===== config.mk =====
export PLATFORM = asap7
export DESIGN_NAME = dbus_interconnect
export DESIGN_NICKNAME = d
export VERILOG_FILES = /design/src/rtl/dbus_interconnect.sv
export SDC_FILE = /design/constraint.sdc
export NUM_CORES = 1
export LEC_CHECK = 0
export ABC_CLOCK_PERIOD_IN_PS = 690
export BUFFER_PORTS_ARGS = -buffer_cell BUFx4_ASAP7_75t_R
export CORE_UTILIZATION = 40
export CORNER = WC
export CTS_CLUSTER_DIAMETER = 40
export DETAILED_ROUTE_END_ITERATION = 16
export PLACE_DENSITY = 0.81
export SLEW_MARGIN = 10
export SYNTH_ARGS = -nofsm -noshare
export SYNTH_HDL_FRONTEND = slang
export SYNTH_SLANG_ARGS = --single-unit

===== constraint.sdc =====
# times in ps, capacitances in fF
create_clock -name clk -period 690 [get_ports clk]
set_input_delay 34.5 -clock clk [delete_from_list [all_inputs] [get_ports clk]]
set_output_delay 34.5 -clock clk [all_outputs]
set_load 5 [all_outputs]

===== src/rtl/dbus_interconnect.sv =====
// Data-bus interconnect: decodes the hart's data port into NUM_SLAVES uniform regions,
// registers each access, and ends unmapped, malformed or stalled accesses with a bus error.
module dbus_interconnect #(
  parameter int                NUM_SLAVES  = 4,
  parameter int                ADDR_W      = 32,
  parameter int                DATA_W      = 32,
  parameter int                REGION_BITS = 12,
  parameter logic [ADDR_W-1:0] BASE_ADDR   = '0,
  parameter int                TIMEOUT     = 15
) (
  input  logic                         clk,
  input  logic                         rst,
  input  logic                         m_rd,
  input  logic [DATA_W/8-1:0]          m_wr,
  input  logic [ADDR_W-1:0]            m_addr,
  input  logic [DATA_W-1:0]            m_wdata,
  output logic [DATA_W-1:0]            m_rdata,
  output logic                         m_ready,
  output logic                         m_err,
  output logic [NUM_SLAVES-1:0]        s_cs,
  output logic                         s_rd,
  output logic [DATA_W/8-1:0]          s_wr,
  output logic [REGION_BITS-1:0]       s_addr,
  output logic [DATA_W-1:0]            s_wdata,
  input  logic [NUM_SLAVES*DATA_W-1:0] s_rdata,
  input  logic [NUM_SLAVES-1:0]        s_ready
);

  localparam int SW    = DATA_W / 8;
  localparam int IDX_W = (NUM_SLAVES > 1) ? $clog2(NUM_SLAVES) : 1;
  localparam int CNT_W = (TIMEOUT > 0) ? $clog2(TIMEOUT + 1) : 1;
  localparam logic [CNT_W-1:0] CNT_LAST = CNT_W'((TIMEOUT > 0) ? TIMEOUT - 1 : 0);

  typedef enum logic [1:0] {IDLE, ACCESS, RESP} state_t;

  state_t                  state_reg, state_next;
  logic [IDX_W-1:0]        idx_reg;
  logic                    rd_reg;
  logic [SW-1:0]           wr_reg;
  logic [REGION_BITS-1:0]  s_addr_reg;
  logic [DATA_W-1:0]       s_wdata_reg;
  logic [CNT_W-1:0]        cnt_reg, cnt_next;
  logic [DATA_W-1:0]       m_rdata_reg;
  logic                    m_err_reg;
  logic                    m_ready_reg;

  logic [ADDR_W-1:0]       offset;
  logic [ADDR_W-1:0]       idx_full;
  logic                    req;
  logic                    miss;
  logic                    start;
  logic                    resp_load;
  logic                    resp_err;
  logic [DATA_W-1:0]       resp_data;
  logic                    sel_ready;
  logic [DATA_W-1:0]       sel_rdata;
  logic [DATA_W-1:0]       slv_rdata [NUM_SLAVES];

  assign offset   = m_addr - BASE_ADDR;
  assign idx_full = offset >> REGION_BITS;
  assign req      = m_rd | (|m_wr);
  // A simultaneous read and write is rejected like an unmapped address.
  assign miss     = (m_addr < BASE_ADDR) || (idx_full >= ADDR_W'(NUM_SLAVES)) || (m_rd && (|m_wr));

  generate
    for (genvar gi = 0; gi < NUM_SLAVES; gi++) begin : g_slave
      assign slv_rdata[gi] = s_rdata[gi*DATA_W +: DATA_W];
      assign s_cs[gi]      = (state_reg == ACCESS) && (idx_reg == IDX_W'(gi));
    end
  endgenerate

  assign sel_ready = s_ready[idx_reg];
  assign sel_rdata = slv_rdata[idx_reg];

  // Slave strobes decode straight from the state register so reset drops them at once.
  assign s_rd    = (state_reg == ACCESS) && rd_reg;
  assign s_wr    = (state_reg == ACCESS) ? wr_reg : '0;
  assign s_addr  = s_addr_reg;
  assign s_wdata = s_wdata_reg;
  assign m_rdata = m_rdata_reg;
  assign m_ready = m_ready_reg;
  assign m_err   = m_err_reg;

  always_ff @(posedge clk or negedge rst) begin
    if (!rst) state_reg <= IDLE;
    else      state_reg <= state_next;
  end

  always_comb begin
    state_next = state_reg;
    cnt_next   = cnt_reg;
    start      = 1'b0;
    resp_load  = 1'b0;
    resp_err   = 1'b0;
    resp_data  = '0;
    case (state_reg)
      IDLE: begin
        if (req) begin
          start = 1'b1;
          if (miss) begin
            state_next = RESP;
            resp_load  = 1'b1;
            resp_err   = 1'b1;
          end else begin
            state_next = ACCESS;
            cnt_next   = '0;
          end
        end
      end
      ACCESS: begin
        if (sel_ready) begin
          state_next = RESP;
          resp_load  = 1'b1;
          resp_data  = rd_reg ? sel_rdata : '0;
        end else if ((TIMEOUT > 0) && (cnt_reg == CNT_LAST)) begin
          state_next = RESP;
          resp_load  = 1'b1;
          resp_err   = 1'b1;
        end else if (cnt_reg != {CNT_W{1'b1}}) begin
          // Saturating: with the timeout disabled the counter must not wrap.
          cnt_next = cnt_reg + 1'b1;
        end
      end
      RESP:    state_next = IDLE;
      default: state_next = IDLE;
    endcase
  end

  always_ff @(posedge clk or negedge rst) begin
    if (!rst) begin
      idx_reg     <= '0;
      rd_reg      <= 1'b0;
      wr_reg      <= '0;
      s_addr_reg  <= '0;
      s_wdata_reg <= '0;
      cnt_reg     <= '0;
      m_rdata_reg <= '0;
      m_err_reg   <= 1'b0;
      m_ready_reg <= 1'b0;
    end else begin
      cnt_reg     <= cnt_next;
      m_ready_reg <= resp_load;
      m_err_reg   <= resp_load & resp_err;
      m_rdata_reg <= resp_load ? resp_data : '0;
      if (start) begin
        idx_reg     <= idx_full[IDX_W-1:0];
        rd_reg      <= m_rd;
        wr_reg      <= m_wr;
        s_addr_reg  <= m_addr[REGION_BITS-1:0];
        s_wdata_reg <= m_wdata;
      end
    end
  end

endmodule


==> flow_summary.toml, run 1 <==
[run_status]
outcome = "finished clean"

[synthesis]
yosysTopAreaCell = "DFFASRHQNx1"
ys_ff_latch = 91
yosys_most_used_dff = "DFFASRHQNx1"
ys_warn_count = 1
ys_seq_area_frac = 0.4516
synth_area_sq_um = 76.39
synth.distinct_cells = 24
synth.avg_cell_area_sq_um = 0.1258
syn-instance-count = 607
async_reset_ff_frac = 1.000
ys_top_cells_by_area = "DFFASRHQNx1, AO21x1, AND2x2"
synth.top_cell.area_share = 0.4516

[cells_and_area]
antenna_cells = 0
design_area_sq_um = 118.5
fin_nets = 1243
area_growth_pct = 55.18
drive_gt1_frac = 0.5407

[drt]
wl_per_cell_um = 1.866
m2Wirelength_um = 615
wl_m3_um = 993
drc = 0
firstDrtPassIters = 4
vias_per_cell = 6.028
first_iter_violations = 124
via_count = 6902
ant_nets = 0
wl_mm = 2.136
dr_wl_m4_um = 301

[clock_network]
clkTransAtPathRegs_ps = 47
numClockSinks = 91
postCtsSetupRepairBufs = 0
cts_made_buffers = 9
cts_tree = "built"
clock_latency_ps = 98
cts_root_buf = "BUFx4"
clockBufferDepth = 2
htreeDepth = 3
cts_resized = 0
postCtsHoldBufs = 101

[grt]
grt_first_pass_wirelength_mm = 3.275
top_usage_layer = "M3"
grt_util_m4 = 0.04261
use_m2 = 0.1984
grtUsageTotal = 0.1033
grt_max_degree = 46
use_m3 = 0.2029
grt-ovfl-total = 0
grt_pass1_vias = 6786

[timing]
maxSlewViolCount = 0
rsz0062_at_grt = "no"
fin_crit_sh = 0.7505
fmax_mhz = 1931
finalSetupViolCount = 0
tns_ps = 0
fin_skew_ps = 8.402
period_needed_ps = 517.8
worstMarginPinSlew_ps = 228.1
holdWs_ps = 5.510
finalHoldViolCount = 0
maxSlewHeadroom = 0.2871

[floorplan]
io_pins = 290
dieArea_sq_um = 250.2
core_sq_um = 185.9
num_rows = 50
dieWidth_um = 15.82
initial_utilization = 0.4109
die_height_um = 15.82

[placement]
dpl_cell_area_sq_um = 108.5
numPortBuffers = 289
hpwl_mm = 1.571
place_congestion = 0.5520

[power_and_ir_drop]
ir_drop_mv = 1.306
power.density_nw_per_um2 = 3682
p_leak_uw = 1.421

[setup_path]
cp_max_fo = 32
start_kind = "flop"
path_class = "reg2reg"
cp_data_arrival_time_ps = 608
required_ps = 780
critPathCaptureType = "flop"

[worst_hold_path]
hp-class = "in2async"

[flow_run]
cap_viol_max_count = 0
-- logic make-up (layout without fill, tap and decap cells) --
family / count (synthesis) / count (layout) / synth area share
and+or+nand+nor: 187 / 187 / 0.2172
buffers and inverters: 163 / 511 / 0.1227
DFF: 91 / 91 / 0.4516
other: 1 / 91 / 0.0005726
AOI/OAI and AO/OA: 165 / 165 / 0.2079
-- cell usage in the layout (no fill, tap or decap), drive strengths merged, types with 4 or more instances in the layout --
master and count:
INV 93, TIEHI 91, OR4 5, OR2 34, AND3 10, AO21 119, AND2 71, BUF 415
NOR2 57, OA211 36, AO221 4, DFFASRHQN 91
-- cell usage after synthesis, types with 2 or more instances --
cell / instances
OR2x2: 34
INVx1: 89
BUFx3: 7
AO21x1: 119
AO32x1: 3
NAND2x1: 3
BUFx2: 66
DFFASRHQNx1: 91
OR3x1: 2
OR4x1: 5
AND3x1: 10
AND2x2: 71
AND4x1: 2
NOR2x1: 57
AO221x1: 4
OA211x2: 36
-- per-layer routing --
| metal | share of wire | up-vias |
|---|---|---|
| M7 | 0 | - |
| M6 | 0 | 0 |
| M5 | 0.11 | 0 |
| M4 | 0.14 | 193 |
| M3 | 0.46 | 549 |
| M2 | 0.29 | 3477 |
| M1 | - | 2683 |
-- worst max-delay path: stages, from the launching register on --
cell and delay, ps:
DFFASRHQNx1 142, INVx1 60, NAND2x1 79, NOR3x1 45, BUFx2 78, OA211x2 90
-- worst paths after layout --
kind	startpoint	endpoint	slack (ps)	depth (start not counted)
max	state_reg[0]	m_rdata[20]	172	5
min	rst	s_wdata[15]	6	3
max reg2reg	state_reg[0]	m_rdata[20]	172	5
min reg2reg	s_wdata[24]	s_wdata[24]	112	2
max in group asynchronous	rst	m_rdata[15]	511	4
min in group clk	m_rd	rd_reg	8	3
-- report_power, final --
part	switching (uW)	internal [uW]
Combinational	109	116
Clock	46.7	27.7
Sequential	16.9	118
-- stage by stage --
stage	util	total power (uW)	instances	setup WS, ps
floorplan	-	288.1	697	272.9
global placement	0.5839	353.2	1025	200.5
detailed placement	0.5839	355.2	1025	188.1
CTS	0.6365	436.1	1142	166.8
global route	0.6376	452.7	1145	143.6
finish	0.6376	436.4	1145	172.2
-- layout make-up --
type                            count  area [sq um]
Fill cell                         868         67.36
Timing Repair Buffer              405         38.29
Sequential cell                    91         34.50
Multi-Input combinational cell    352         32.47
Inverter                           90         3.980
Tie cell                           91         3.980
Tap cell                          100         2.916
Clock inverter                      6         1.312
Clock buffer                       10         1.094
(Power assumes the default switching activity.)
==> run 2, diff against run 1 <==
--- a/config.mk
+++ b/config.mk
@@ -5,7 +5,7 @@
 export SDC_FILE = /design/constraint.sdc
 export NUM_CORES = 1
 export LEC_CHECK = 0
-export ABC_CLOCK_PERIOD_IN_PS = 690
+export ABC_CLOCK_PERIOD_IN_PS = 480
 export BUFFER_PORTS_ARGS = -buffer_cell BUFx4_ASAP7_75t_R
 export CORE_UTILIZATION = 40
 export CORNER = WC
==> constraint.sdc (replaced) <==
# times in ps, capacitances in fF
create_clock -name clk -period 480 [get_ports clk]
set_input_delay 24 -clock clk [delete_from_list [all_inputs] [get_ports clk]]
set_output_delay 24 -clock clk [all_outputs]
set_load 5 [all_outputs]
==> flow_summary.toml, run 2 (synthesis gave the netlist of run 1 again) <==
[run_status]
outcome = "finished clean"

[cells_and_area]
final_common_cell = "BUFx4"
final_util = 0.6485
final_cell_mix = "BUFx4, BUFx2, AO21x1"
fin_nets = 1271
antenna_cells = 0
area_growth_pct = 57.82
stdcell_count = 1173
drive_gt1_frac = 0.5527

[setup_path]
required_ps = 456
critPathCaptureType = "primary output"
cp_data_arrival_time_ps = 439
regToRegSetupSlack_ps = 20
cp_max_fo = 26
start_kind = "flop"
path_class = "reg2out"

[drt]
firstDrtPassIters = 2
via_count = 7062
ant_nets = 0
first_iter_violations = 102
wl_m3_mm = 1.019
dr_wl_m4_um = 316
vias_per_cell = 6.020
m2Wirelength_um = 637
wl_mm = 2.214
drc = 0
wl_per_cell_um = 1.887

[clock_network]
cts_root_buf = "BUFx4"
clock_latency_ps = 98
htreeDepth = 3
cts_tree = "built"
cts_made_buffers = 9
clkTransAtPathRegs_ps = 49
clockBufferDepth = 2
numClockSinks = 91

[floorplan]
initial_utilization = 0.4109
io_pins = 290
dieWidth_um = 15.82
num_rows = 50
die_height_um = 15.82
core_sq_um = 185.9
dieArea_sq_um = 250.2

[grt]
grt-ovfl-total = 0
grt_pass1_vias = 6932
grt_max_degree = 52
grtUsageTotal = 0.1069
grt_first_pass_wirelength_mm = 3.376

[timing]
period_needed_ps = 462.7
fin_crit_sh = 0.9639
finalHoldViolCount = 0
rsz0062_at_grt = "no"
maxSlewViolCount = 0
fin_skew_ps = 8.001
maxSlewHeadroom = 0.5532
finalSetupViolCount = 0
fmax_mhz = 2161
tns_ps = 0
fin_ws_ps = 17.32
worstMarginPinSlew_ps = 143.0

[worst_hold_path]
hp-class = "in2reg"

[flow_run]
cap_viol_max_count = 0

[power_and_ir_drop]
p_leak_uw = 1.459
power.total_uw = 635.3
ir_drop_mv = 1.871
power.density_nw_per_um2 = 5270

[placement]
numPortBuffers = 289
dp_cells = 1035
hpwl_mm = 1.620
place_congestion = 0.5702
place_ws_ps = 59.57
[run 2: power by group]
group	internal [uW]	switching, uW	total [uW]
clock	35.9	70.0	106
combinational	174	161	337
sequential	170	22.5	193
[run 2: per-layer routing]
metal / share of wire / track usage / vias up
M7: 0 / 0 / -
M6: 0 / 0 / 0
M5: 0.11 / 0.07204 / 0
M4: 0.14 / 0.04595 / 195
M3: 0.46 / 0.2074 / 597
M2: 0.29 / 0.2043 / 3531
M1: - / - / 2739
[run 2: path summary, 6_finish.rpt]
path / endpoint / cells past startpoint / start
max reg2reg: m_rdata[22] / 7 / idx_reg[0]
min: m_rdata[10] / 3 / s_rdata[42]
max in group asynchronous: idx_reg[0] / 4 / rst
max: s_cs[1] / 5 / idx_reg[0]
min in group asynchronous: s_addr[7] / 4 / rst
min reg2reg: s_wdata[26] / 2 / s_wdata[26]
[run 2: critical path, stage by stage, from the launching register on]
cell         delay [ps]
DFFASRHQNx1         118
BUFx10               57
INVx3                20
BUFx3                47
AND3x1               45
BUFx4                44
[run 2: repair_timing]
item / CTS / global route
hold buffers: 105 / 15
gates cloned: 0 / 1
hold endpoints to repair: 102 / 15
setup buffers: 1 / 0
endpoints found under the setup margin: 2 / 3
[run 2: metrics by stage]
stage | hold WS (ps) | instance area, sq um
after floorplan | -4.248 | 80.32
after CTS | 1.066 | 119.3
after detailed placement | 72.46 | 109.5
after global placement | 72.15 | 109.5
final | 6.540 | 120.5
after global routing | 0.1162 | 120.5
[run 2: final cells by class]
| cell class | instances | area [sq um] |
|---|---|---|
| tap | 100 | 2.916 |
| multi-input combinational | 352 | 32.47 |
| clock buffer | 9 | 0.9185 |
| tie | 91 | 3.980 |
| clock inverter | 7 | 1.035 |
| timing repair buffer | 433 | 40.75 |
| fill | 893 | 65.35 |
| sequential | 91 | 34.50 |
| inverter | 90 | 3.980 |
==> run 3, diff against run 2 <==
--- a/config.mk
+++ b/config.mk
@@ -6,12 +6,12 @@
 export NUM_CORES = 1
 export LEC_CHECK = 0
 export ABC_CLOCK_PERIOD_IN_PS = 480
-export BUFFER_PORTS_ARGS = -buffer_cell BUFx4_ASAP7_75t_R
 export CORE_UTILIZATION = 40
 export CORNER = WC
 export CTS_CLUSTER_DIAMETER = 40
 export DETAILED_ROUTE_END_ITERATION = 16
-export PLACE_DENSITY = 0.81
+export DONT_BUFFER_PORTS = 1
+export PLACE_DENSITY = 0.67
 export SLEW_MARGIN = 10
 export SYNTH_ARGS = -nofsm -noshare
 export SYNTH_HDL_FRONTEND = slang
==> flow_summary.toml, run 3 (synthesis gave the netlist of run 1 again) <==
[timing]
maxSlewHeadroom = 0.2530
fin_crit_sh = 0.9594
finalSetupViolCount = 0
maxSlewViolCount = 0
worstMarginPinSlew_ps = 239.0
rsz0062_at_grt = "no"
period_needed_ps = 460.5
fin_skew_ps = 8.445
finalHoldViolCount = 0
tns_ps = 0
fmax_mhz = 2171

[worst_hold_path]
hp-class = "in2reg"
hp-start = "s_rdata[104]"

[cells_and_area]
drive_gt1_frac = 0.4816
fillers = 872
final_common_cell = "BUFx2"
regArea_sq_um = 34.50
antenna_cells = 0
fin_nets = 1124
multi_input_area_sq_um = 32.47
area_growth_pct = 32.83
final_cell_mix = "BUFx2, AO21x1, DFFASRHQNx1, TIEHIx1, INVx1"

[setup_path]
cpPeakStageDelay_ps = 110
rr_startpoint = "idx_reg[0]"
required_ps = 456
cp_max_fo = 47
ff2ff_path_depth = 7
critPathTopFamily = "buffers and inverters"
path_class = "reg2out"
slowest_stage = "DFFASRHQNx1"
crit_top_cell = "BUFx6f"
regToRegSetupSlack_ps = 22
timing.rr.end = "m_rdata[12]"
critPathLaunch = "idx_reg[0]"
critPathCaptureType = "primary output"
cp_data_arrival_time_ps = 437
path_depth = 4
crit_buf_inv = 3
start_kind = "flop"
critPathCapture = "s_cs[1]"
path_cells = "BUFx6f > INVx3 > BUFx6f > AND3x1"

[grt]
grt_util_m4 = 0.05454
grt_max_degree = 92
grt-ovfl-total = 0
grt_first_pass_wirelength_mm = 2.869
use_m3 = 0.1662
grtUsageTotal = 0.08917
use_m2 = 0.1765
grt_pass1_vias = 5852
top_usage_layer = "M2"

[floorplan]
core_sq_um = 185.9
dieArea_sq_um = 250.2
die_height_um = 15.82
num_rows = 50
dieWidth_um = 15.82
io_pins = 290
initial_utilization = 0.4109

[power_and_ir_drop]
p_leak_uw = 1.006
ir_drop_mv = 1.763
power.density_nw_per_um2 = 5953
power.total_uw = 604.0

[drt]
dr_wl_m4_um = 368
firstDrtPassIters = 4
via_count = 6400
drc = 0
ant_nets = 0
m2Wirelength_um = 606
wl_m3_um = 942
wl_per_cell_um = 2.007
wl_mm = 2.059
vias_per_cell = 6.238
first_iter_violations = 212

[clock_network]
htreeDepth = 3
cts_tree = "built"
clkTransAtPathRegs_ps = 46
cts_root_buf = "BUFx4"
cts_made_buffers = 9
clockBufferDepth = 2
numClockSinks = 91
clock_latency_ps = 96

[placement]
place_congestion = 0.5679
hpwl_mm = 1.398
numPortBuffers = 0

[run_status]
outcome = "finished clean"

[flow_run]
cap_viol_max_count = 0
==> run 3: final cells by class <==
cell class | instances | share of cell area
repair buffers | 286 | 0.2108
well taps | 100 | 0.02874
inverters | 90 | 0.03923
clock inverters | 5 | 0.008909
multi-input cells | 352 | 0.3200
clock buffers | 11 | 0.01308
tie cells | 91 | 0.03923
flip-flops and latches | 91 | 0.3400
==> run 3: worst min-delay path by stage <==
stage                              to  cells after the start
after global placement     m_rdata[6]                      0
final                      m_rdata[8]                      3
after global routing      s_wdata[27]                      4
after CTS                 m_rdata[11]                      2
after floorplan            cnt_reg[0]                      0
after detailed placement   m_rdata[4]                      0
==> run 3: tightest hold or removal path, cell delays in order <==
cell,delay [ps]
AO21x1,26
OR2x2,32
OA211x2,50
==> run 3: metrics by stage <==
step / worst slack, ps / hold slack [ps] / cell area [sq um] / cells / utilization
CTS: 26.04 / -29.47 / 92.86 / 908 / 0.4995
floorplan: 62.87 / -4.248 / 80.32 / 697 / -
global route: 4.704 / -0.1022 / 101.5 / 1026 / 0.5458
detailed placement: 39.27 / -2.122 / 79.27 / 739 / 0.4264
finish: 19.47 / 8.089 / 101.5 / 1026 / 0.5458
global placement: 42.27 / -1.447 / 79.27 / 739 / 0.4264
==> run 3: power breakdown <==
part,internal (uW),switching [uW],total (uW)
clock network,45.4,62.7,108
registers,170,22.9,193
logic,142,160,303
total,357,246,604
==> run 3: timing repair <==
| action | in CTS | in global routing |
|---|---|---|
| hold endpoints to repair | 179 | 68 |
| endpoints found under the setup margin | 2 | 0 |
| hold buffers | 152 | 118 |
| setup buffers | 1 | 0 |
==> run 3: per-layer routing <==
layer | vias to the layer above | share of wire
M6 | 0 | 0
M2 | 3224 | 0.29
M7 | - | 0
M4 | 130 | 0.18
M5 | 0 | 0.069
M1 | 2445 | -
M3 | 601 | 0.46
